This run uses the ASAP7 PDK with modified .lib files. The gates' delay, capacitance and power values were changed, so the results differ from those of the original ASAP7. The other PDK files (.lef, .gds, wire RC) are unchanged.

[src/rtl/uart_cmd_parser.sv]
// ============================================================================
// Module   : uart_cmd_parser
// Purpose  : Assembles 7-byte UART command frames, checks the XOR checksum,
//            updates waveform control registers and queues an ACK/NAK reply.
// Revision : 1.0
// ============================================================================
`default_nettype none

module uart_cmd_parser #(
    parameter logic [7:0]  SYNC_BYTE      = 8'hA5,
    parameter logic [7:0]  ACK_BYTE       = 8'h06,
    parameter logic [7:0]  NAK_BYTE       = 8'h15,
    parameter int          TIMEOUT_CYCLES = 100000,
    parameter logic [7:0]  DEF_SIGNAL     = 8'd0,
    parameter logic [31:0] DEF_ADDER      = 32'd4295,
    parameter logic [31:0] DEF_AMPLITUDE  = 32'hFFFFFFFF
) (
    input  logic        clk,
    input  logic        reset,
    input  logic [7:0]  rx_data,
    input  logic        rx_valid,
    output logic [7:0]  tx_data,
    output logic        tx_valid,
    input  logic        tx_ready,
    output logic [7:0]  signalNumber,
    output logic [31:0] adder,
    output logic [31:0] amplitude,
    output logic        cfg_update,
    output logic        frame_error
);

    localparam logic [2:0]  c_IDLE     = 3'd0;
    localparam logic [2:0]  c_GET_CMD  = 3'd1;
    localparam logic [2:0]  c_GET_DATA = 3'd2;
    localparam logic [2:0]  c_GET_CHK  = 3'd3;
    localparam logic [2:0]  c_RESP     = 3'd4;
    localparam logic [16:0] c_TO_LAST  = 17'(TIMEOUT_CYCLES - 1);

    logic [2:0]  r_state;
    logic [2:0]  w_state_next;
    logic [7:0]  r_cmd;
    logic [31:0] r_data;
    logic [1:0]  r_idx;
    logic [7:0]  r_xor;
    logic [16:0] r_idle;
    logic [7:0]  r_tx_data;
    logic        r_tx_valid;
    logic [7:0]  r_signal;
    logic [31:0] r_adder;
    logic [31:0] r_amplitude;
    logic        r_cfg_update;
    logic        r_frame_error;

    logic        w_in_frame;
    logic        w_timeout;
    logic        w_chk_strobe;
    logic        w_known;
    logic        w_good;
    logic        w_bad;

    // State register
    always_ff @(posedge clk) begin
        if (reset) r_state <= c_IDLE;
        else       r_state <= w_state_next;
    end

    // Next-state logic
    always_comb begin
        w_state_next = r_state;
        case (r_state)
            c_IDLE:     if (rx_valid && rx_data == SYNC_BYTE) w_state_next = c_GET_CMD;
            c_GET_CMD:  if (w_timeout) w_state_next = c_IDLE;
                        else if (rx_valid) w_state_next = c_GET_DATA;
            c_GET_DATA: if (w_timeout) w_state_next = c_IDLE;
                        else if (rx_valid && r_idx == 2'd3) w_state_next = c_GET_CHK;
            c_GET_CHK:  if (w_timeout) w_state_next = c_IDLE;
                        else if (rx_valid) w_state_next = c_RESP;
            c_RESP:     if (r_tx_valid && tx_ready) w_state_next = c_IDLE;
            default:    w_state_next = c_IDLE;
        endcase
    end

    // Frame decode feeding the registered outputs
    always_comb begin
        w_in_frame   = (r_state == c_GET_CMD) || (r_state == c_GET_DATA) ||
                       (r_state == c_GET_CHK);
        w_timeout    = w_in_frame && !rx_valid && (r_idle == c_TO_LAST);
        w_chk_strobe = (r_state == c_GET_CHK) && rx_valid;
        w_known      = (r_cmd == 8'h01) || (r_cmd == 8'h02) || (r_cmd == 8'h03);
        w_good       = w_chk_strobe && (rx_data == r_xor) && w_known;
        w_bad        = w_chk_strobe && !((rx_data == r_xor) && w_known);
    end

    always_ff @(posedge clk) begin
        if (reset) begin
            r_cmd         <= 8'd0;
            r_data        <= 32'd0;
            r_idx         <= 2'd0;
            r_xor         <= 8'd0;
            r_idle        <= 17'd0;
            r_tx_data     <= 8'd0;
            r_tx_valid    <= 1'b0;
            r_signal      <= DEF_SIGNAL;
            r_adder       <= DEF_ADDER;
            r_amplitude   <= DEF_AMPLITUDE;
            r_cfg_update  <= 1'b0;
            r_frame_error <= 1'b0;
        end else begin
            r_cfg_update  <= 1'b0;
            r_frame_error <= w_bad || w_timeout;

            if (!w_in_frame || rx_valid || w_timeout) r_idle <= 17'd0;
            else                                      r_idle <= r_idle + 17'd1;

            case (r_state)
                c_IDLE: if (rx_valid && rx_data == SYNC_BYTE) r_xor <= 8'd0;
                c_GET_CMD: if (rx_valid) begin
                    r_cmd <= rx_data;
                    r_xor <= r_xor ^ rx_data;
                    r_idx <= 2'd0;
                end
                c_GET_DATA: if (rx_valid) begin
                    r_data <= {r_data[23:0], rx_data};
                    r_xor  <= r_xor ^ rx_data;
                    if (r_idx != 2'd3) r_idx <= r_idx + 2'd1;
                end
                c_GET_CHK: if (rx_valid) begin
                    r_tx_valid <= 1'b1;
                    r_tx_data  <= w_good ? ACK_BYTE : NAK_BYTE;
                    if (w_good) begin
                        r_cfg_update <= 1'b1;
                        case (r_cmd)
                            8'h01:   r_signal    <= r_data[7:0];
                            8'h02:   r_adder     <= r_data;
                            default: r_amplitude <= r_data;
                        endcase
                    end
                end
                c_RESP: if (r_tx_valid && tx_ready) r_tx_valid <= 1'b0;
                default: ;
            endcase
        end
    end

    assign tx_data      = r_tx_data;
    assign tx_valid     = r_tx_valid;
    assign signalNumber = r_signal;
    assign adder        = r_adder;
    assign amplitude    = r_amplitude;
    assign cfg_update   = r_cfg_update;
    assign frame_error  = r_frame_error;

endmodule

`default_nettype wire

[config.mk]
export PLATFORM = asap7
export DESIGN_NAME = uart_cmd_parser
export DESIGN_NICKNAME = d
export VERILOG_FILES = /design/src/rtl/uart_cmd_parser.sv
export SDC_FILE = /design/constraint.sdc
export NUM_CORES = 1
export LEC_CHECK = 0
export ABC_AREA = 1
export BC_NLDM_LIB_FILES = /design/modified/asap7sc7p5t_AO_RVT_FF_nldm_211120.lib /design/modified/asap7sc7p5t_INVBUF_RVT_FF_nldm_220122.lib /design/modified/asap7sc7p5t_OA_RVT_FF_nldm_211120.lib /design/modified/asap7sc7p5t_SIMPLE_RVT_FF_nldm_211120.lib /design/modified/asap7sc7p5t_SEQ_RVT_FF_nldm_220123.lib
export BUFFER_PORTS_ARGS = -buffer_cell BUFx2_ASAP7_75t_R
export CORE_MARGIN = 1
export CORE_UTILIZATION = 45
export CORNER = BC
export DETAILED_ROUTE_END_ITERATION = 8
export PLACE_DENSITY = 0.66
export SLEW_MARGIN = 20
export SYNTH_ARGS = -nofsm -noshare
export SYNTH_HDL_FRONTEND = slang
export SYNTH_SLANG_ARGS = --single-unit
[constraint.sdc]
# times in ps, capacitances in fF
create_clock -name clk -period 160 [get_ports clk]
set_input_delay 32 -clock clk [delete_from_list [all_inputs] [get_ports clk]]
set_output_delay 32 -clock clk [all_outputs]
set_load 1 [all_outputs]
[asap7_excerpts/config.mk]
# From asap7/config.mk (excerpt)
# A value set with ?= is a default, which the design's own settings replace.
export DONT_USE_CELLS          = *x1p*_ASAP7* *xp*_ASAP7*
export DONT_USE_CELLS          += SDF* ICG*
export IO_PLACER_H             ?= M4
export IO_PLACER_V             ?= M5
export MIN_ROUTING_LAYER       ?= M2
export MIN_CLK_ROUTING_LAYER   ?= M4
export MAX_ROUTING_LAYER       ?= M7
[asap7_excerpts/tech.lef]
# From asap7/lef/asap7_tech_1x_201209.lef (excerpt)
LAYER M1
  TYPE ROUTING ;
  DIRECTION VERTICAL ;
  PITCH 0.036 ;
  WIDTH 0.018 ;
END M1
LAYER M2
  TYPE ROUTING ;
  DIRECTION HORIZONTAL ;
  WIDTH 0.018 ;
  PITCH 0.045 0.036 ;
END M2
LAYER M3
  TYPE ROUTING ;
  DIRECTION VERTICAL ;
  PITCH 0.036 ;
  WIDTH 0.018 ;
END M3
LAYER M4
  TYPE ROUTING ;
  DIRECTION HORIZONTAL ;
  PITCH 0.048 ;
  WIDTH 0.024 ;
END M4
LAYER M5
  TYPE ROUTING ;
  DIRECTION VERTICAL ;
  PITCH 0.048 ;
  WIDTH 0.024 ;
END M5
LAYER M6
  TYPE ROUTING ;
  DIRECTION HORIZONTAL ;
  PITCH 0.064 ;
  WIDTH 0.032 ;
END M6
LAYER M7
  TYPE ROUTING ;
  DIRECTION VERTICAL ;
  PITCH 0.064 ;
  WIDTH 0.032 ;
  TYPE ROUTING ;
  DIRECTION VERTICAL ;
END M7
# From asap7/lef/asap7sc7p5t_28_R_1x_220121a.lef (excerpt)
SITE asap7sc7p5t
  CLASS CORE ;
  SIZE 0.054 BY 0.270 ;
END asap7sc7p5t
[asap7_excerpts/setRC.tcl]
# From asap7/setRC.tcl (excerpt)
# Resistance in kohm and capacitance in fF, per um of wire. Final timing uses extracted values instead.
set_layer_rc -layer M2 -resistance 4.62311E-02 -capacitance 1.84542E-01
set_layer_rc -layer M3 -resistance 3.63251E-02 -capacitance 1.53955E-01
set_layer_rc -layer M4 -resistance 2.03083E-02 -capacitance 1.89434E-01
set_layer_rc -layer M5 -resistance 1.93005E-02 -capacitance 1.71593E-01
set_layer_rc -layer M6 -resistance 1.18619E-02 -capacitance 1.76146E-01
set_layer_rc -layer M7 -resistance 1.25311E-02 -capacitance 1.47030E-01
set_wire_rc -signal -resistance 3.23151E-02 -capacitance 1.73323E-01
set_wire_rc -clock -resistance 5.13971E-02 -capacitance 1.44549E-01
[asap7_excerpts/modified/cells.lib]
/* modified .lib: these are not the original PDK's values */
/* An excerpt, not the whole library; the values are the modified ones that the flow read. It holds,
   for a selection of cell families, the type with the most total area after synthesis of the first
   run. Some cells of the worst setup path after layout of the first run are included. Delay tables
   are given for some arcs of that path, cut to the rows and columns near its slews and loads.
   Further tables are examples, with their first few index points only. Units and nominal
   conditions, the same in each file, are given once. Everything else is left out. */
/* /design/modified/asap7sc7p5t_AO_RVT_FF_nldm_211120.lib (modified) */
library (asap7sc7p5t_AO_RVT_FF_nldm_211120) {
  delay_model : table_lookup;
  capacitive_load_unit (1,ff);
  leakage_power_unit : "1pW";
  time_unit : "1ps";
  voltage_unit : "1V";
  nom_voltage : 0.77;
  lu_table_template (delay_template_7x7_x1) {
    variable_1 : input_net_transition;
    variable_2 : total_output_net_capacitance;
  }
  cell (AO21x1_ASAP7_75t_R) {
    area : 0.08748;
    leakage_power () {
      value : 68.0725;
    }
    pin (Y) {
      direction : output;
      function : "(A1 * A2) + (B)";
      timing () {
        related_pin : "A1";
        timing_sense : positive_unate;
        timing_type : combinational;
        cell_rise (delay_template_7x7_x1) {
          index_1 ("5, 10, 20");
          index_2 ("0.72, 1.44");
          values ( \
            "11.6902, 13.8468", \
            "12.5226, 14.6827", \
            "13.9008, 16.1004" \
          );
        }
      }
    }
    pin (A1) {
      direction : input;
      capacitance : 0.632408;
      rise_capacitance : 0.632408;
      fall_capacitance : 0.623829;
    }
    pin (A2) {
      direction : input;
      capacitance : 0.646856;
      rise_capacitance : 0.646856;
      fall_capacitance : 0.646681;
    }
    pin (B) {
      direction : input;
      capacitance : 0.647152;
      rise_capacitance : 0.639354;
      fall_capacitance : 0.647152;
    }
  }
}
/* /design/modified/asap7sc7p5t_INVBUF_RVT_FF_nldm_220122.lib (modified) */
library (asap7sc7p5t_INVBUF_RVT_FF_nldm_211120) {
  lu_table_template (delay_template_7x7_x1) {
    variable_1 : input_net_transition;
    variable_2 : total_output_net_capacitance;
  }
  cell (BUFx12f_ASAP7_75t_R) {
    area : 0.26244;
    leakage_power () {
      value : 615.795;
    }
    pin (Y) {
      direction : output;
      function : "A";
    }
    pin (A) {
      direction : input;
      capacitance : 2.02936;
      rise_capacitance : 2.02936;
      fall_capacitance : 2.02559;
    }
  }
  cell (BUFx6f_ASAP7_75t_R) {
    area : 0.1458;
    pin (Y) {
      direction : output;
      function : "A";
      timing () {
        related_pin : "A";
        timing_sense : positive_unate;
        timing_type : combinational;
        cell_fall (delay_template_7x7_x1) {
          index_1 ("20, 40, 80");
          index_2 ("11.52, 23.04, 46.08");
          values ( \
            "18.7155, 23.08, 31.4215", \
            "22.8834, 27.342, 35.7127", \
            "28.785, 33.3995, 41.801" \
          );
        }
      }
    }
    pin (A) {
      direction : input;
      capacitance : 1.03986;
      rise_capacitance : 1.03986;
      fall_capacitance : 1.0371;
    }
  }
  cell (INVx1_ASAP7_75t_R) {
    area : 0.04374;
    leakage_power () {
      value : 26.093;
    }
    pin (Y) {
      direction : output;
      function : "!A";
    }
    pin (A) {
      direction : input;
      capacitance : 0.704227;
      rise_capacitance : 0.704188;
      fall_capacitance : 0.704227;
    }
  }
  cell (INVx2_ASAP7_75t_R) {
    area : 0.05832;
    pin (Y) {
      direction : output;
      function : "!A";
      timing () {
        related_pin : "A";
        timing_sense : negative_unate;
        timing_type : combinational;
        cell_fall (delay_template_7x7_x1) {
          index_1 ("10, 20, 40");
          index_2 ("2.88, 5.76");
          values ( \
            "6.31421, 9.14841", \
            "8.07343, 11.6038", \
            "10.3548, 15.0686" \
          );
        }
      }
    }
    pin (A) {
      direction : input;
      capacitance : 1.36006;
      rise_capacitance : 1.35907;
      fall_capacitance : 1.36006;
    }
  }
}
/* /design/modified/asap7sc7p5t_OA_RVT_FF_nldm_211120.lib (modified) */
library (asap7sc7p5t_OA_RVT_FF_nldm_211120) {
  lu_table_template (delay_template_7x7_x1) {
    variable_1 : input_net_transition;
    variable_2 : total_output_net_capacitance;
  }
  power_lut_template (power_template_7x7_x1) {
    variable_1 : input_transition_time;
    variable_2 : total_output_net_capacitance;
  }
  cell (OAI21x1_ASAP7_75t_R) {
    area : 0.11664;
    leakage_power () {
      value : 154.761;
    }
    pin (Y) {
      direction : output;
      function : "(!A1 * !A2) + (!B)";
      timing () {
        related_pin : "A1";
        timing_sense : negative_unate;
        timing_type : combinational;
        cell_rise (delay_template_7x7_x1) {
          index_1 ("5, 10");
          index_2 ("0.72, 1.44");
          values ( \
            "4.2695, 5.34242", \
            "5.11253, 6.16862" \
          );
        }
      }
      internal_power () {
        related_pin : "B";
        when : "(!A1 * A2)";
        rise_power (power_template_7x7_x1) {
          index_1 ("5, 10, 20");
          index_2 ("0.72, 1.44");
          values ( \
            "0.304865, 0.31076", \
            "0.297803, 0.30136", \
            "0.297887, 0.300587" \
          );
        }
      }
    }
    pin (A1) {
      direction : input;
      capacitance : 1.15247;
      rise_capacitance : 1.15247;
      fall_capacitance : 1.13918;
    }
    pin (A2) {
      direction : input;
      capacitance : 1.0034;
      rise_capacitance : 1.00218;
      fall_capacitance : 1.0034;
    }
    pin (B) {
      direction : input;
      capacitance : 1.28237;
      rise_capacitance : 1.28179;
      fall_capacitance : 1.28237;
    }
  }
}
/* /design/modified/asap7sc7p5t_SIMPLE_RVT_FF_nldm_211120.lib (modified) */
library (asap7sc7p5t_SIMPLE_RVT_FF_nldm_250407) {
  lu_table_template (delay_template_7x7) {
    variable_1 : input_net_transition;
    variable_2 : total_output_net_capacitance;
  }
  power_lut_template (power_template_7x7) {
    variable_1 : input_transition_time;
    variable_2 : total_output_net_capacitance;
  }
  cell (AND2x4_ASAP7_75t_R) {
    area : 0.1458;
    cell_leakage_power : 148.054;
    leakage_power () {
      value : 148.054;
    }
    pin (Y) {
      direction : output;
      function : "(A * B)";
      timing () {
        related_pin : "A";
        timing_sense : positive_unate;
        timing_type : combinational;
        cell_fall (delay_template_7x7) {
          index_1 ("10, 20");
          index_2 ("2.88, 5.76");
          values ( \
            "10.3808, 11.8313", \
            "12.5279, 13.9773" \
          );
        }
      }
    }
    pin (A) {
      direction : input;
      capacitance : 1.06059;
      rise_capacitance : 1.06059;
      fall_capacitance : 1.03934;
    }
    pin (B) {
      direction : input;
      capacitance : 1.02206;
      rise_capacitance : 1.02025;
      fall_capacitance : 1.02206;
    }
  }
  cell (NAND2x2_ASAP7_75t_R) {
    area : 0.1458;
    pin (Y) {
      direction : output;
      function : "(!A) + (!B)";
      timing () {
        related_pin : "B";
        timing_sense : negative_unate;
        timing_type : combinational;
        cell_rise (delay_template_7x7) {
          index_1 ("10, 20, 40");
          index_2 ("5.76, 11.52, 23.04");
          values ( \
            "8.29039, 12.8843, 21.9374", \
            "10.2766, 14.8857, 23.9627", \
            "13.5395, 18.9417, 28.0626" \
          );
        }
      }
    }
    pin (A) {
      direction : input;
      capacitance : 2.39296;
      rise_capacitance : 2.39296;
      fall_capacitance : 2.32126;
    }
    pin (B) {
      direction : input;
      capacitance : 2.53281;
      rise_capacitance : 2.52846;
      fall_capacitance : 2.53281;
    }
  }
  cell (NAND3x1_ASAP7_75t_R) {
    area : 0.16038;
    cell_leakage_power : 102.613;
    leakage_power () {
      value : 102.613;
    }
    pin (Y) {
      direction : output;
      function : "(!A) + (!B) + (!C)";
      internal_power () {
        related_pin : "C";
        rise_power (power_template_7x7) {
          index_1 ("5, 10, 20");
          index_2 ("0.72, 1.44");
          values ( \
            "0.76574, 0.767214", \
            "0.753575, 0.754948", \
            "0.744717, 0.74604" \
          );
        }
      }
    }
    pin (A) {
      direction : input;
      capacitance : 1.61958;
      rise_capacitance : 1.61455;
      fall_capacitance : 1.61958;
    }
    pin (B) {
      direction : input;
      capacitance : 1.57543;
      rise_capacitance : 1.57543;
      fall_capacitance : 1.52427;
    }
    pin (C) {
      direction : input;
      capacitance : 1.52009;
      rise_capacitance : 1.52009;
      fall_capacitance : 1.46343;
    }
  }
  cell (NOR2x1_ASAP7_75t_R) {
    area : 0.08748;
    cell_leakage_power : 38.0745;
    leakage_power () {
      value : 38.0745;
    }
    pin (Y) {
      direction : output;
      function : "(!A * !B)";
    }
    pin (A) {
      direction : input;
      capacitance : 1.1766;
      rise_capacitance : 1.13697;
      fall_capacitance : 1.1766;
    }
    pin (B) {
      direction : input;
      capacitance : 1.19253;
      rise_capacitance : 1.19253;
      fall_capacitance : 1.19041;
    }
  }
  cell (NOR2x2_ASAP7_75t_R) {
    area : 0.1458;
    pin (Y) {
      direction : output;
      function : "(!A * !B)";
      timing () {
        related_pin : "B";
        timing_sense : negative_unate;
        timing_type : combinational;
        cell_fall (delay_template_7x7) {
          index_1 ("10, 20");
          index_2 ("5.76, 11.52, 23.04");
          values ( \
            "6.86437, 10.5543, 17.8321", \
            "8.50327, 12.2467, 19.5493" \
          );
        }
      }
    }
    pin (A) {
      direction : input;
      capacitance : 2.27697;
      rise_capacitance : 2.20188;
      fall_capacitance : 2.27697;
    }
    pin (B) {
      direction : input;
      capacitance : 2.40471;
      rise_capacitance : 2.40471;
      fall_capacitance : 2.40015;
    }
  }
  cell (OR2x2_ASAP7_75t_R) {
    area : 0.08748;
    cell_leakage_power : 128.159;
    leakage_power () {
      value : 128.159;
    }
    pin (Y) {
      direction : output;
      function : "(A) + (B)";
      timing () {
        related_pin : "A";
        timing_sense : positive_unate;
        timing_type : combinational;
        cell_rise (delay_template_7x7) {
          index_1 ("5, 10, 20");
          index_2 ("1.44, 2.88");
          values ( \
            "9.99859, 11.6473", \
            "11.0911, 12.7355", \
            "13.1501, 14.7945" \
          );
        }
      }
    }
    pin (A) {
      direction : input;
      capacitance : 0.620049;
      rise_capacitance : 0.606432;
      fall_capacitance : 0.620049;
    }
    pin (B) {
      direction : input;
      capacitance : 0.617805;
      rise_capacitance : 0.617805;
      fall_capacitance : 0.617189;
    }
  }
  cell (TIELOx1_ASAP7_75t_R) {
    area : 0.04374;
    cell_leakage_power : 2.45626;
    leakage_power () {
      value : 2.45626;
    }
    pin (L) {
      direction : output;
      function : "0";
    }
  }
  cell (XOR2x2_ASAP7_75t_R) {
    area : 0.16038;
    cell_leakage_power : 239.734;
    leakage_power () {
      value : 239.734;
    }
    pin (Y) {
      direction : output;
      function : "(A * !B) + (!A * B)";
      timing () {
        related_pin : "A";
        timing_sense : non_unate;
        timing_type : combinational;
        cell_rise (delay_template_7x7) {
          index_1 ("5, 10");
          index_2 ("1.44, 2.88");
          values ( \
            "13.3784, 14.8757", \
            "14.2282, 15.7279" \
          );
        }
      }
    }
    pin (A) {
      direction : input;
      capacitance : 1.13524;
      rise_capacitance : 1.04734;
      fall_capacitance : 1.13524;
    }
    pin (B) {
      direction : input;
      capacitance : 1.23318;
      rise_capacitance : 1.23318;
      fall_capacitance : 1.22573;
    }
  }
}
/* /design/modified/asap7sc7p5t_SEQ_RVT_FF_nldm_220123.lib (modified) */
library (asap7sc7p5t_SEQ_RVT_FF_nldm_220123) {
  lu_table_template (delay_template_7x7) {
    variable_1 : input_net_transition;
    variable_2 : total_output_net_capacitance;
  }
  power_lut_template (passive_power_template_7x1) {
    variable_1 : input_transition_time;
  }
  cell (DFFHQNx1_ASAP7_75t_R) {
    area : 0.2916;
    leakage_power () {
      value : 122.065;
    }
    pin (QN) {
      direction : output;
      function : "IQN";
      timing () {
        related_pin : "CLK";
        timing_sense : non_unate;
        timing_type : rising_edge;
        cell_rise (delay_template_7x7) {
          index_1 ("10, 20");
          index_2 ("1.44, 2.88, 5.76");
          values ( \
            "25.8749, 29.5284, 35.6502", \
            "27.6208, 31.2694, 37.3785" \
          );
        }
      }
    }
    pin (CLK) {
      direction : input;
      capacitance : 0.51157;
      rise_capacitance : 0.5071;
      fall_capacitance : 0.51157;
      internal_power () {
        when : "(!D * !QN)";
        fall_power (passive_power_template_7x1) {
          index_1 ("5, 10");
          values ( \
            "0.678842, 0.673363" \
          );
        }
      }
    }
    pin (D) {
      direction : input;
      capacitance : 0.608923;
      rise_capacitance : 0.608923;
      fall_capacitance : 0.606871;
    }
    ff (IQN,IQNN) {
      clocked_on : "CLK";
      next_state : "!D";
    }
  }
}
# results with the modified .lib
# Yosys cells after proc, flatten, opt, wreduce, memory -nomap -nowiden
# Index checks and enable logic that the tools add are counted.
[totals]
reg_bits = 153
inputBits = 12
out_inout_bits = 83
elab_cells = 100
[classes]
n_addsub = 2
eq_ne = 22
mux = 21
bitwise_logic = 4
n_reduce_logical = 38
[ops]
columns = ["operator", "count"]
rows = [
  ["2-to-1 mux 3 bit", 8],
  ["adder 17 x 1 -> 17 bit (second input constant)", 1],
  ["equality test 17 bit (second input constant)", 1],
  ["equality test 8 x 2 -> 1 bit (second input constant)", 2],
  ["2-to-1 mux 8 bit", 2],
  ["case mux 8 bit (2 select lines)", 1],
  ["AND reduction 4 bit", 4],
  ["case mux 3 bit (5 select lines)", 1],
  ["!= test 2 bit (second input constant)", 6],
  ["logical AND 1 bit", 10],
  ["!= test 3 bit (second input constant)", 3],
  ["equality test 8 x 1 -> 1 bit (second input constant)", 1],
  ["equality test 8 bit", 1],
  ["equality test 8 bit (second input constant)", 1],
  ["bitwise XOR 8 bit", 1],
  ["logical OR 1 bit", 7],
  ["equality test 3 x 2 -> 1 bit (second input constant)", 2],
  ["2-to-1 mux 2 bit", 3],
  ["AND reduction 2 bit", 3],
  ["AND reduction 3 bit", 2],
  ["nonzero test 2 bit", 3],
  ["OR reduction 2 bit", 3],
  ["2-to-1 mux 5 bit", 1],
  ["AND reduction 5 bit", 1],
  ["12 further kinds", 19],
]

# Depth between registers and ports, before layout
# Gate-level depths: netlist of the first run.
[depth]
depth_word = 7
depth_mapped = 10
depth_no_buf = 10

# Least setup slack after synthesis of the first run
# OpenSTA, ideal clock, no wires.
[synth_timing]
path_type = "input to register"
start = "input rx_data[3]"
end = "register r_adder[18], in the netlist adder[18]"
setup_ps = 9.9
arrival_ps = 126.1
slack_ps = 24.0
path_stages = 10
path_buffers = 2
cell_sequence = "BUFx6f XNOR2x1 NOR2x2 INVx4 NOR2x2 NAND3x2 NOR2x2 BUFx12f AND2x4 NOR2x2"
[synth_between]
elab_chain_cells = 4
[synth_lines]
columns = ["element", "line", "rtl"]
rows = [
  ["start, declared", "20", "input logic [7:0] rx_data,"],
  ["equality test 8 bit", "90", "w_good = w_chk_strobe && (rx_data == r_xor) && w_known;"],
  ["logical AND 1 bit (2 in a row)", "90", ""],
  ["AND reduction 4 bit (no source line)", "-", ""],
  ["end signal, assigned", "134", "8'h02: r_adder <= r_data;"],
  ["end, declared", "49", "logic [31:0] r_adder;"],
]
# No other way between the ends.
# A chain may end at the register's enable or synchronous reset.

# Worst setup path in the final report of the first run
[layout_timing]
start = "register r_state[0]"
end = "register r_adder[5], in the netlist adder[5]"
[layout_between]
elab_chain_cells = 5
[layout_lines]
columns = ["element", "line", "rtl"]
rows = [
  ["start, declared", "39", "logic [2:0] r_state;"],
  ["start signal, assigned", "63", "if (reset) r_state <= c_IDLE;"],
  ["start signal, assigned", "64", "else r_state <= w_state_next;"],
  ["equality test 3 x 2 -> 1 bit *", "88, 115", ""],
  ["logical AND 1 bit", "88", "w_chk_strobe = (r_state == c_GET_CHK) && rx_valid;"],
  ["logical AND 1 bit (2 in a row)", "90", ""],
  ["AND reduction 4 bit (no source line) *", "-", ""],
]
# Every way passes the cells marked *; elsewhere a longest branch is shown, timed or not.

# The excerpt's cells in the synthesized netlist of the first run
[synth_cells_by_type]
columns = ["cell_type", "count", "area_um2"]
rows = [
  ["DFFHQNx1", 148, 43.157],
  ["NAND3x1", 81, 12.991],
  ["OAI21x1", 81, 9.448],
  ["INVx1", 142, 6.211],
  ["NOR2x1", 60, 5.249],
  ["NOR2x2", 31, 4.520],
  ["AND2x4", 25, 3.645],
  ["BUFx12f", 8, 2.100],
  ["XOR2x2", 9, 1.443],
  ["BUFx6f", 7, 1.021],
  ["NAND2x2", 3, 0.437],
  ["AO21x1", 3, 0.262],
  ["OR2x2", 3, 0.262],
  ["INVx2", 4, 0.233],
  ["TIELOx1", 1, 0.044],
  ["other types (18)", 244, 23.561],
  ["all cells", 850, 114.584],
]

# Slew, load and delay along the final worst setup path of the first run
# With extracted wires. A load is pins plus wire; the timer also models wire resistance, so a delay can differ from the table's value at that load.
[layout_launch]
path_type = "register to register"
launch_clock_arrival_ps = 51.6
[layout_arcs]
columns = ["cell_type", "arc", "edges", "input_wire_delay_ps", "input_slew_ps", "fanout", "output_load_fF", "cell_delay_ps", "out_arrival_ps"]
rows = [
  ["DFFHQNx1", "CLK->QN", "rise->rise", 0.0, 11.7, 3, 3.32, 30.7, 82.2],
  ["INVx2", "A->Y", "rise->fall", 0.2, 19.4, 4, 3.35, 8.5, 90.9],
  ["AND3x1", "B->Y", "fall->fall", 0.2, 10.8, 1, 2.62, 11.3, 102.3],
  ["NAND2x2", "B->Y", "fall->rise", 0.2, 10.3, 5, 7.09, 9.2, 111.7],
  ["INVx3", "A->Y", "rise->fall", 0.5, 16.8, 5, 7.48, 9.2, 121.4],
  ["NAND3x2", "B->Y", "fall->rise", 1.6, 15.2, 3, 6.07, 11.2, 134.2],
  ["NOR2x2", "B->Y", "rise->fall", 0.8, 17.0, 11, 13.74, 11.0, 146.0],
  ["BUFx6f", "A->Y", "fall->fall", 2.5, 24.5, 12, 13.80, 19.6, 168.1],
  ["AND2x4", "A->Y", "fall->fall", 1.8, 16.1, 1, 2.46, 11.4, 181.4],
  ["NOR2x2", "B->Y", "fall->rise", 0.2, 4.5, 1, 0.65, 2.6, 184.2],
]
[layout_path_end]
arrival_ps = 184.2
required_ps = 203.3
slack_ps = 19.1

# results with the modified .lib
==> flow_results.org, run 1 <==
** Floorplan
- Once the floorplan was initialized, standard cells occupied between 40% and 50% of the core.
- Ports placed on the boundary :: 95
- The die covers 322 um^2.
- In this run the standard cell core region covers roughly 250 um^2.
- In this run the core area contains between 50 and 60 standard-cell rows.
- From bottom edge to top edge, the die measures approximately 18 um.
- Die Wd :: approximately 18 um

** Yosys
- Synthesized area :: approximately 110 um^2
- A synthesized cell averages 0.135 um^2.
- Among all flip-flop cells after synthesis, the most frequent one is DFFHQNx1.
- Synthesis instantiated 33 different standard cells from the library.
- Number of instances in the synthesized netlist :: between 800 and 900
- Ys async rst share :: 0%
- The share of the Yosys chip area taken by registers is about 38%.
- Counting flops and latches in the post-synthesis netlist gives between 100 and 150.
- For this run, the number of Yosys warnings is 1.

** CTS
- CTS tree :: built
- After clock tree synthesis, the clock-pin slew on the worst setup and hold paths is around 12 ps.
- Clock latency on the worst-skew pair, taken at its later pin, is between 50 and 60 ps.
- H-tree depth reported by CTS :: 4
- Cts hold-fix bufs :: 7
- Master cell of the clock root buffer :: BUFx4
- Number of post-CTS setup repair buffers :: 0
- The longest clock path from root to sink contains 2 buffers.
- Gates resized during post-CTS repair numbered 0.
- The tree built by TritonCTS fans out to 148 sinks.
- In this run, CTS created clock tree buffers numbering 17.

** Drt
- Routed wire length :: slightly above 2000 um
- The detail route stage leaves a number of antenna-violating nets equal to 0.
- Number of search-and-repair iterations in the first detailed-routing pass :: 4
- In this run, the number of DRC markers left after iteration 0 of detailed routing was roughly 100.
- After detailed routing, the number of vias per cell comes to approximately 6.4.
- Dividing the detail-routed wire length by the instance count gives roughly 1.9 um.
- Via count :: around 6800
- In the routed design, unresolved DRC markers number 0.

** Finish
- Number of inserted diodes :: 0
- Non-filler cells, final :: roughly 1100
- Area growth from synthesis to layout :: 11.8%
- After the last flow step, the layout net total stands at 957.
- Cells with a size suffix above 1 make up a little under two fifths of the layout.

** Critical path
- For the worst setup path, the data required time is 203 ps.
- Data arrives at the worst endpoint at roughly 180 ps.
- Crit-path slowest cell :: DFFHQNx1
- In this run the worst path has a maximum fanout of 12.
- Critical path launch point type :: flip-flop
- The critical path is of the reg2reg type.
- The signal on the critical path passes through INVx2, AND3x1, NAND2x2, INVx3, NAND3x2, NOR2x2, BUFx6f, AND2x4, NOR2x2.
- Top cell by count, worst path :: NOR2x2
- The largest single stage delay on the critical path is roughly 31 ps.
- The worst setup path is captured at a flip-flop.

** Global routing
- Pin count of the biggest net entering global routing :: 34
- After global routing the overflow that remains totals 0.
- Number of global-route vias before repair :: about 6400
- The first global-routing pass estimated between 3000 and 4000 um of wire.
- Overall fraction of global-route tracks in use :: 7.77%

** Timing
- Sum of negative setup slack :: 0 ps
- Max-slew violations :: 0
- Measured against its own limit, the worst slew margin works out to ~74%.
- Final hold viol count :: 0
- After layout, the worst path uses around nine tenths of the clock period.
- Setup repair after global routing missed its margin :: no
- After layout, the minimum clock period comes to between 100 and 150 ps.
- At the pin with the least slew margin, the transition time is 83.1 ps.
- Min setup slack post-route :: 19.1 ps
- Finish-stage setup viols :: 0
- F_max :: 7100 MHz
- Between clock sinks in the finished design, the worst skew comes to 4.93 ps.

** Power and ir drop
- Power density cells :: ~29000 mW/mm^2
- Clock share of power :: between 30 and 40%
- The internal power of the cells totals ~2.4 mW.
- Sw Pwr :: between 1 and 1.5 mW
- Flop pwr share :: 42.4%
- Maximum VDD drop :: 10.6 mV
- Combinational cells account for between 20 and 30% of the total power.
- Total power for the finished layout comes to 3.72 mW.
- The analysis attributes to cell leakage a power of a little under 100 nW.
- Net switching is between 30% and 40% of the power.

** Min path
- Tightest Hold Check Type :: in2reg

** Status
- The run finished with clean final reports.

** Placed design
- Gpl congestion :: between 0.5 and 0.6
- Once detailed placement completed, the half-perimeter wirelength came to approximately 1600 um.
- Post-Place Setup Slack :: 12.1 ps
- After detailed placement, the design holds a cell count of 1034.
- The count of buffers added on input and output ports is 90.

** Job
- Max Cap Viol :: 0
==> flip-flops by register name (all words and copies together), names as in the netlist <==
name	flops
r_data	32
tx_data	3
r_cmd	8
amplitude	32
signalNumber	8
cfg_update	1
r_state	3
r_xor	8
r_idle	17
r_idx	2
tx_valid	1
adder	32
frame_error	1
==> kinds of logic (layout without fill, tap and decap cells) <==
kind of cell / Yosys count / in the layout / share of synthesized area, %
and+or+nand+nor: 300 / 300 / 31.5
DFF: 148 / 148 / 37.7
xor gates and xnor gates: 15 / 15 / 2.16
buffers and inverters: 207 / 311 / 11.5
AOI/OAI and AO/OA: 179 / 179 / 17.1
other: 1 / 4 / 0.0382
==> power by group through the flow <==
stage / logic (mW) / clock network [mW] / registers (mW)
6_report: 0.999 / 1.14 / 1.58
5_1_grt: 1.05 / 1.20 / 1.58
4_1_cts: 1.00 / 1.15 / 1.58
3_3_place_gp: 0.995 / 0 / 1.62
2_1_floorplan: 0.909 / 0 / 1.60
3_5_place_dp: 0.994 / 0 / 1.62
==> final cells by class <==
| class | count | area, um^2 |
|---|---|---|
| clock inverters | 12 | 1.55 |
| repair buffers | 131 | 11.0 |
| flip-flops and latches | 148 | 43.2 |
| well taps | 116 | 3.38 |
| tie cells | 4 | 0.175 |
| clock buffers | 19 | 3.89 |
| multi-input cells | 494 | 58.2 |
| fillers | 1276 | 121 |
| inverters | 149 | 6.74 |
==> cells in the final DEF, fill, tap and decap left out, types with 7 or more instances in the layout <==
master,instances
NOR2x1,60
BUFx3,17
AND2x4,25
NAND2x1,44
DFFHQNx1,148
BUFx2,98
AND2x2,20
XOR2x2,9
BUFx6f,17
NOR2x2,31
INVx1,141
AND3x1,24
OA21x2,86
OAI21x1,81
NAND3x1,81
OA211x2,7
BUFx10,16
==> critical path: cells and delay by family, from the launching register on <==
family / cells / cell delay, ps
AND/OR/NAND/NOR: 6 / 57
buffers and inverters: 3 / 37
flip-flops: 1 / 31
==> routing by layer <==
| layer | vias up | share of wire [%] | wire length (um) | global-route usage, % |
|---|---|---|---|---|
| M7 | - | 0 | 0 | 0 |
| M6 | 0 | 0 | 0 | 0 |
| M5 | 0 | 2.4 | 49 | 1.77 |
| M4 | 62 | 5.6 | 114 | 2.15 |
| M3 | 240 | 51 | 1030 | 16.1 |
| M2 | 3709 | 41 | 830 | 17.8 |
| M1 | 2834 | - | - | - |
==> path summary, 6_finish.rpt <==
check | start | endpoint | slack (ps) | cells past startpoint
setup / recovery | r_state[0] | adder[5] | 19 | 9
hold / removal | reset | tx_valid | 3 | 3
setup reg to reg | r_state[0] | adder[5] | 19 | 9
hold reg to reg | r_idx[0] | r_idx[0] | 25 | 1
==> synthesized netlist by cell type (8+ instances only) <==
cell	number	share of area, %
OA21x2	86	7.7
AND2x4	25	3.2
AND3x1	24	1.8
AND2x2	20	1.5
NAND2x1	44	3.4
INVx1	142	5.4
DFFHQNx1	148	38
NOR2x1	60	4.6
BUFx2	26	1.7
OAI21x1	81	8.2
NOR2x2	31	3.9
BUFx12f	8	1.8
BUFx3	17	1.3
XOR2x2	9	1.3
NAND3x1	81	11
==> per-stage QoR <==
step / hold WS (ps) / util (%) / instance area [um^2]
finish: 3.46 / 51.3 / 128
global route: 1.08 / 51.3 / 128
CTS: 0.671 / 51.3 / 128
detailed placement: 24.9 / 48.9 / 122
global placement: 25.1 / 48.9 / 122
floorplan: 24.4 / - / 115
Note: power is estimated with default switching activity, not from simulation.
==> run 2: changes to the inputs <==
==> constraint.sdc (replaced) <==
# times in ps, capacitances in fF
create_clock -name clk -period 160 [get_ports clk]
set_input_delay 16 -clock clk [delete_from_list [all_inputs] [get_ports clk]]
set_output_delay 16 -clock clk [all_outputs]
set_load 1 [all_outputs]
# results with the modified .lib
==> run 2 against run 1 <==
Via count is 0.19% higher. Die area stayed put. Count of clock-buffer cells in the layout grew 5. Sequential power about the same. Combinational power decreased by 0.7%.
==> flow_results.org, run 2 (synthesis results as in run 1) <==
** Status
- Outcome :: finished clean

** Placed design
- The final weighted congestion of routability-driven global placement was 0.542 (+0.45%).
- The number of I/O port buffers was 90 (unchanged).
- Placed cell count :: 1025 (-0.87%)
- The worst slack at placement is 21.1 ps (+8.99 ps).
- DP Wirelength :: 1530 um (-2.1%)

** Timing
- F_max :: 7160 MHz (+0.90%)
- The worst setup skew after layout was 5.95 ps (+1.02 ps).
- The minimum period implied by the final worst setup slack is 140 ps (-1.26 ps).
- The transition time of the tightest slew-check pin was 78.5 ps (-4.56 ps).
- Relative slew slack :: 75.5% (+1.4 points)
- The count of endpoints failing hold in the final timing report was 0 (unchanged).
- Sum of negative setup slack :: 0 ps (unchanged)
- Max-slew violations :: 0 (unchanged)
- The slack of the critical path came to 20.4 ps (+1.26 ps).
- Setup repair after global routing left no endpoint under its margin.
- The period utilization came to 87.3% (-0.79 points).
- The count of final setup violators is 0 (unchanged).

** Critical path
- Kind of capture point of the worst setup path :: flip-flop
- Broken down by cell family, the worst path's largest delay share belongs to simple AND/OR/NAND/NOR gates.
- The slack of the worst reg-to-reg path is 20 ps (about the same).
- Critical path fanouts, max :: 13 (+1)
- The peak per-stage delay on the critical path is 31 ps (about the same).
- Endpoint of the worst-slack reg-to-reg timing path :: amplitude[14]
- The critical path buffer and inverter count was 3 (unchanged).
- Top cell by count, worst path :: NAND3x1
- On the critical path, the stage with the largest delay is an instance of DFFHQNx1.
- In this run the critical register-to-register path is launched from r_state[0].
- Count of cell instances traversed by the critical path :: 8 (-1)
- The critical path is of the reg2reg type.
- Required arrival time at the worst endpoint :: 204 ps (about the same)
- Critical path data arrival time :: 183 ps (about the same)
- The count of cells along the worst register-to-register path came to 8 (-1).
- Walking the worst path, the cells encountered are INVx2, AND3x1, NAND2x2, INVx3, NAND3x1, BUFx6f, OAI21x1, NAND3x1.
- STA classifies the critical path startpoint as a flip-flop.

** CTS
- Number of post-CTS setup repair buffers :: 0 (unchanged)
- The number of buffers inserted during clock tree synthesis is 17 (unchanged).
- Clock network latency to the later pin of the worst-skew pair :: 53 ps (about the same)
- Sink Count :: 148 (unchanged)
- The depth of the CTS H-tree was 4 (unchanged).
- The post-cts gate resize count was 0 (unchanged).
- The clock slew seen by the registers of the worst setup and hold paths was 10 ps (about the same).
- Largest buffer count on any clock path :: 2 (unchanged)
- TritonCTS built the clock tree.
- The tree is rooted in a BUFx4.

** Global routing
- GRT M2 Usage :: 17.4% (-0.39 points)
- The maximum number of pins on one net before global-route repair came to 34 (unchanged).
- Overall fraction of global-route tracks in use :: 7.80% (+0.032 points)
- Total overflow reported by the global router :: 0 (unchanged)
- Global-route wire length before repair :: 3220 um (-0.46%)
- The layer flagged by global routing as most heavily used is M2.
- Global-route M4 utilization :: 2.37% (+0.22 points)
- Fraction of M3 tracks used by global routing :: 16.4% (+0.31 points)
- Number of global-route vias before repair :: 6481 (+1.9%)

** Finish
- The filler cell count in the final layout came to 1291 (+1.2%).
- Leading cell types in the layout, fill and taps excluded :: DFFHQNx1 (148), INVx1 (141), BUFx2 (116)
- Relative to the synthesized area, the layout overhead comes to 12.4%.
- Final net count :: 966 (+0.94%)
- Non-filler cells, final :: 1083 (+0.93%)
- The total inserted antenna cells is 0 (unchanged).
- Fraction of final layout cells sized beyond drive strength 1 :: 38.0% (+0.65 points)
- Leading cell type in the layout, fill and taps excluded :: DFFHQNx1

** Floorplan
- Die Footprint :: 322 um^2 (unchanged)
- Die span in y :: 18.0 um (unchanged)
- The area of the core is 249 um^2 (unchanged).
- Cell Rows :: 58 (unchanged)
- The initial core utilization was 45.9% (unchanged).
- Die Wd :: 18.0 um (unchanged)
- Ports placed on the boundary :: 95 (unchanged)

** Power and ir drop
- Maximum VDD drop :: 10.8 mV (+2.2%)
- Power density cells :: 29700 mW/mm^2 (+2.4%)
- PnR Total Power :: 3.83 mW (+3.0%)
- The static leakage was 96.9 nW (+0.85%).

** Drt
- Average via count per standard cell :: 6.33 (-0.74%)
- The via count was 6858 (+0.19%).
- The average wire length per cell after detail routing came to 1.86 um (-1.2%).
- The count of unresolved DRC violations after routing was 0 (unchanged).
- The number of optimization iterations in the first detailed-route pass was 4 (unchanged).
- The number of nets still failing antenna checks after routing was 0 (unchanged).
- The overall routed net length was 2020 um (-0.25%).
- The detailed router's first-iteration violation count was 141 (+40%).

** Job
- Max Cap Viol :: 0 (unchanged)

** Min path
- The number of cells traversed by the worst hold path came to 5 (+2).
- The path class of the tightest hold or removal check is in2reg.
- In this run the most critical hold path is launched from rx_data[3].
- Sink of the worst hold path :: r_xor[3]
## run 2: timing repair
item / 4_1_cts / 5_1_grt
hold buffers: 24 / 2
hold endpoints to repair: 35 / 3
setup endpoints to repair: 0 / 0
## run 2: worst min-delay path, cell delays in order
cell and delay [ps]:
BUFx2 9, BUFx2 15, XNOR2x1 6, OA21x2 7, OA21x2 8
## run 2: worst max-delay path by stage
stage                    start               to
finish              r_state[0]    amplitude[14]
global route        r_state[0]  signalNumber[2]
CTS                 r_state[0]  signalNumber[2]
detailed placement  r_state[0]  signalNumber[7]
global placement    r_state[0]  signalNumber[4]
floorplan           r_state[0]        adder[18]
## run 2: cell type report
cell class | count | area [um^2] | share of cell area (%)
sequential | 148 | 43.2 | 33.5
tap | 116 | 3.38 | 2.63
timing repair buffer | 140 | 11.4 | 8.87
tie | 4 | 0.175 | 0.136
clock buffer | 24 | 5.09 | 3.95
inverter | 149 | 6.74 | 5.23
multi-input combinational | 494 | 58.2 | 45.2
clock inverter | 8 | 0.700 | 0.543
## run 2: where the power goes
part	switching, mW	internal [mW]
clock network	0.563	0.695
logic	0.673	0.319
registers	0.0932	1.48
## run 2: through the flow
step | hold slack (ps) | util [%] | cell area [um^2]
after floorplan | 12.7 | - | 115
after global placement | 25.0 | 48.6 | 121
after detailed placement | 25.2 | 48.6 | 121
after CTS | 1.71 | 51.6 | 129
after global routing | 0.226 | 51.6 | 129
final | 2.75 | 51.6 | 129
## run 2: routing by layer
| layer | up-vias | wire length (um) | part of all wire (%) |
|---|---|---|---|
| M5 | 0 | 42 | 2.1 |
| M3 | 260 | 1030 | 51 |
| M7 | - | 0 | 0 |
| M1 | 2851 | - | - |
| M2 | 3684 | 808 | 40 |
| M6 | 0 | 0 | 0 |
| M4 | 63 | 133 | 6.6 |
==> run 3: changes to the inputs <==
--- a/config.mk
+++ b/config.mk
@@ -5,7 +5,7 @@
 export SDC_FILE = /design/constraint.sdc
 export NUM_CORES = 1
 export LEC_CHECK = 0
-export ABC_AREA = 1
+export ABC_AREA = 0
 export BC_NLDM_LIB_FILES = /design/modified/asap7sc7p5t_AO_RVT_FF_nldm_211120.lib /design/modified/asap7sc7p5t_INVBUF_RVT_FF_nldm_220122.lib /design/modified/asap7sc7p5t_OA_RVT_FF_nldm_211120.lib /design/modified/asap7sc7p5t_SIMPLE_RVT_FF_nldm_211120.lib /design/modified/asap7sc7p5t_SEQ_RVT_FF_nldm_220123.lib
 export BUFFER_PORTS_ARGS = -buffer_cell BUFx2_ASAP7_75t_R
 export CORE_MARGIN = 1
==> constraint.sdc (replaced) <==
# times in ps, capacitances in fF
create_clock -name clk -period 140 [get_ports clk]
set_input_delay 14 -clock clk [delete_from_list [all_inputs] [get_ports clk]]
set_output_delay 14 -clock clk [all_outputs]
set_load 1 [all_outputs]
# results with the modified .lib
==> run 3 against run 2 <==
Total power is 3.1% lower. Routed wire length is 3.8% lower. Flip-flop and latch count stayed put. Cell count is 6.4% lower. Clock skew is 1.2 ps lower. Largest cell class is now sequential cells. Maximum frequency is 13% lower. Via count is 0.39% higher. Core utilization is 2.4 points higher. The run now ends with negative setup slack unresolved. Largest power group unchanged. Cell area is 10% lower. Critical path type unchanged.
==> flow_results.org, run 3 <==
** Status
- The run finished, with violations left.
- Violated checks :: negative setup slack

** Power and ir drop
- Static power due to leakage :: 93.9 nW (-3.1%)
- The portion of total power attributed to combinational logic is 18.4% (-7.5 points).
- The power per cell area is 32000 mW/mm^2 (+7.8%).
- Total internal power :: 2.58 mW (+3.1%)
- The switching power summed over all nets came to 1.13 mW (-15%).
- PnR Total Power :: 3.71 mW (-3.1%)
- The fraction of power spent switching nets was 30.5% (-4.2 points).
- The share of power burned in the clock network came to 35.9% (+3.0 points).
- Maximum VDD drop :: 8.33 mV (-23%)
- The sequential group share of total power was 45.6% (+4.4 points).

** Placed design
- Placed cell count :: 955 (-6.8%)
- Gpl congestion :: 0.540 (-0.26%)
- The number of I/O port buffers came to 90 (unchanged).
- DP Wirelength :: 1370 um (-10%)

** Global routing
- The number of global-route vias before repair is 6418 (-0.97%).
- Pin count of the biggest net entering global routing :: 72 (+110%)
- The total global routing track utilization was 8.33% (+0.53 points).
- Global-route wire length before repair :: 3050 um (-5.3%)
- The global-route congestion overflow total is 0 (unchanged).

** Timing
- F_max :: 6260 MHz (-13%)
- Fin crit period :: 160 ps (+20.1 ps)
- The worst relative slew slack is 77.8% (+2.4 points).
- The transition time of the tightest slew-check pin came to 70.9 ps (-7.58 ps).
- Clock skew :: 4.71 ps (-1.24 ps)
- Setup repair after global routing missed its margin :: yes
- Share of the clock period used by the worst path after layout :: 114% (+27 points)
- The max-slew violation count came to 0 (unchanged).
- The count of final setup violators was 73 (+73).
- Min setup slack post-route :: -19.8 ps (-40.1 ps)
- Final hold viol count :: 0 (unchanged)

** Yosys
- The biggest area contributor in the post-synthesis netlist is DFFHQNx1.
- The share of flip-flops with an asynchronous set or reset was 0% (unchanged).
- Sequential share of the synthesized area :: 44.3% (+6.6 points)
- Average cell area after synthesis :: 0.129 um^2 (-4.5%)
- YS warnings :: 1 (unchanged)
- Top cell types by occurrence after synthesis :: DFFHQNx1 (148), INVx1 (125), OR3x1 (84), OA211x2 (78), NAND2x1 (58)
- Library cell with the highest instance count after synthesis :: DFFHQNx1
- Total of flip-flops plus latches after synthesis :: 148 (unchanged)
- The fraction of synthesized cell area taken by the top area cell type is 44.3% (+6.6 points).
- By area the synthesized netlist is led by DFFHQNx1 (44%), OA211x2 (9.3%), OR3x1 (7.5%).
- The gate count after technology mapping came to 757 (-11%).
- The post-synthesis instance area came to 97.5 um^2 (-15%).
- Distinct cell type count after synthesis :: 34 (+3.0%)
- Flip-flop cell with the highest count after synthesis :: DFFHQNx1

** CTS
- TritonCTS built the clock tree.
- Master cell of the clock root buffer :: BUFx4
- The worst-skew pair later-pin latency came to 52 ps (about the same).
- The depth of the CTS H-tree came to 4 (unchanged).
- Sink Count :: 148 (unchanged)
- Clock buffer count from CTS :: 17 (unchanged)
- Register clock-pin slew on the reported worst setup and hold paths :: 11 ps (about the same)
- Largest buffer count on any clock path :: 2 (unchanged)

** Finish
- The post-layout instance count excluding filler cells is 1014 (-6.4%).
- The final net count is 905 (-6.3%).
- Fraction of final layout cells sized beyond drive strength 1 :: 37.4% (-0.54 points)
- Leading cell types in the layout, fill and taps excluded :: DFFHQNx1 (148), INVx1 (125), BUFx2 (109)
- Compared with the post-synthesis result, the final layout area differs by 18.7%.
- Number of inserted diodes :: 0 (unchanged)
- Leading cell type in the layout, fill and taps excluded :: DFFHQNx1
- The filler cell count in the final layout came to 1099 (-15%).
- Post-Route Utilization :: 54.0% (+2.4 points)

** Floorplan
- Die Footprint :: 279 um^2 (-13%)
- The standard-cell row count came to 54 (-6.9%).
- The vertical extent of the die is 16.7 um (-6.9%).
- Die Wd :: 16.7 um (-6.9%)
- The total I/O pin count came to 95 (unchanged).
- The area of the core was 214 um^2 (-14%).
- Initial core utilization :: 45.5% (-0.43 points)

** Drt
- Wl on M2 :: 788 um (-2.5%)
- The detailed router's first-iteration violation count came to 142 (+0.71%).
- The number of optimization iterations in the first detailed-route pass came to 3 (-1).
- The number of nets still failing antenna checks after routing came to 0 (unchanged).
- Routed wire length :: 1940 um (-3.8%)
- Via count :: 6885 (+0.39%)
- The M4 wire length was 144 um (+8.3%).
- Wire length on M3 :: 952 um (-7.9%)
- The average wire length per cell after detail routing was 1.91 um (+2.7%).
- Average via count per standard cell :: 6.79 (+7.2%)
- The count of unresolved DRC violations after routing came to 0 (unchanged).

** Job
- The reported max-cap violation count was 0 (unchanged).

** Critical path
- Critical path data arrival time :: 206 ps (+23 ps)
- The data required time at the worst endpoint is 186 ps (-17 ps).
- Classification of the worst setup path :: reg2reg
- Kind of capture point of the worst setup path :: flip-flop
- Critical path launch point type :: flip-flop
- Critical path fanouts, max :: 22 (+9)

** Min path
- Tightest Hold Check Type :: in2reg
-- run 3: changes by cell type in the layout (fill, tap and decap cells not counted), moves of 28 or more --
| cell | delta |
|---|---|
| NOR2x1 | -55 |
| OA21x2 | -75 |
| AO21x1 | +40 |
| BUFx3 | +50 |
| OR3x1 | +82 |
| NAND3x1 | -80 |
| OA211x2 | +71 |
| NOR2x2 | -28 |
| OAI21x1 | -38 |
-- run 3: worst paths after layout --
path | startpoint | to | slack, ps | cells after the start
worst max-delay path | r_xor[5] | amplitude[15] | -20 | 6
worst min-delay path | rx_data[5] | r_cmd[5] | 2 | 4
worst max register to register | r_xor[5] | amplitude[15] | -20 | 6
worst min register to register | r_idle[15] | r_idle[15] | 29 | 2
-- run 3: kinds of logic (layout without fill, tap and decap cells) --
family | count (synthesis) | in the layout | share of synthesized area (%)
simple gates | 201 | 203 | 18.6
other cells | 1 | 4 | 0.0449
compound gates | 193 | 193 | 22.3
flops | 148 | 148 | 44.3
xor+xnor | 13 | 13 | 2.15
buf+inv | 201 | 345 | 12.7
-- run 3: area by class of cell --
class,instances,area (um^2),share of cell area [%]
clock buffer,21,4.42,3.82
tap,108,3.15,2.72
inverter,127,5.61,4.85
tie,4,0.175,0.151
multi-input combinational,409,42.5,36.7
timing repair buffer,186,15.8,13.7
clock inverter,11,0.875,0.756
sequential,148,43.2,37.3
-- run 3: worst max-delay path: stages (launching register included) --
cell and delay, ps:
DFFHQNx1 28, XNOR2x2 15, OR3x1 19, OR5x2 35
BUFx12f 18, OR3x1 17, AO21x1 13
-- run 3: metal layers --
layer	GRT usage [%]	share of wire, %	vias to the layer above
M1	-	-	2792
M5	2.43	2.8	0
M7	0	0	-
M4	2.44	7.4	65
M2	19.0	41	3714
M3	16.7	49	314
M6	0	0	0
-- run 3: power by group through the flow --
stage                     Sequential (mW)  Clock, mW  Combinational (mW)
after floorplan                      1.74          0               0.531
after global placement               1.74          0               0.653
after detailed placement             1.74          0               0.659
after CTS                            1.69       1.35               0.680
after global routing                 1.70       1.39               0.713
final                                1.69       1.33               0.683
-- run 3: metrics by stage --
step                setup TNS (ps)  area [um^2]  hold slack [ps]  setup WS (ps)
finish                       -1049          116             2.47          -19.8
global placement              -849          108             28.7          -16.1
CTS                          -1052          115            0.479          -16.7
global route                 -1107          116            0.732          -18.5
detailed placement           -1006          108             29.0          -18.4
floorplan                     -945         98.5             19.1          -13.0
-- run 3: timing repair --
| action | 4_1_cts | 5_1_grt |
|---|---|---|
| cloned | 3 | 3 |
| pin swaps | 1 | 25 |
| setup buffers | 0 | 2 |
| hold buffers | 19 | 0 |
| endpoints found under the setup margin | 75 | 76 |
| gates resized for setup | 11 | 12 |
| endpoints found under the hold margin | 31 | 0 |
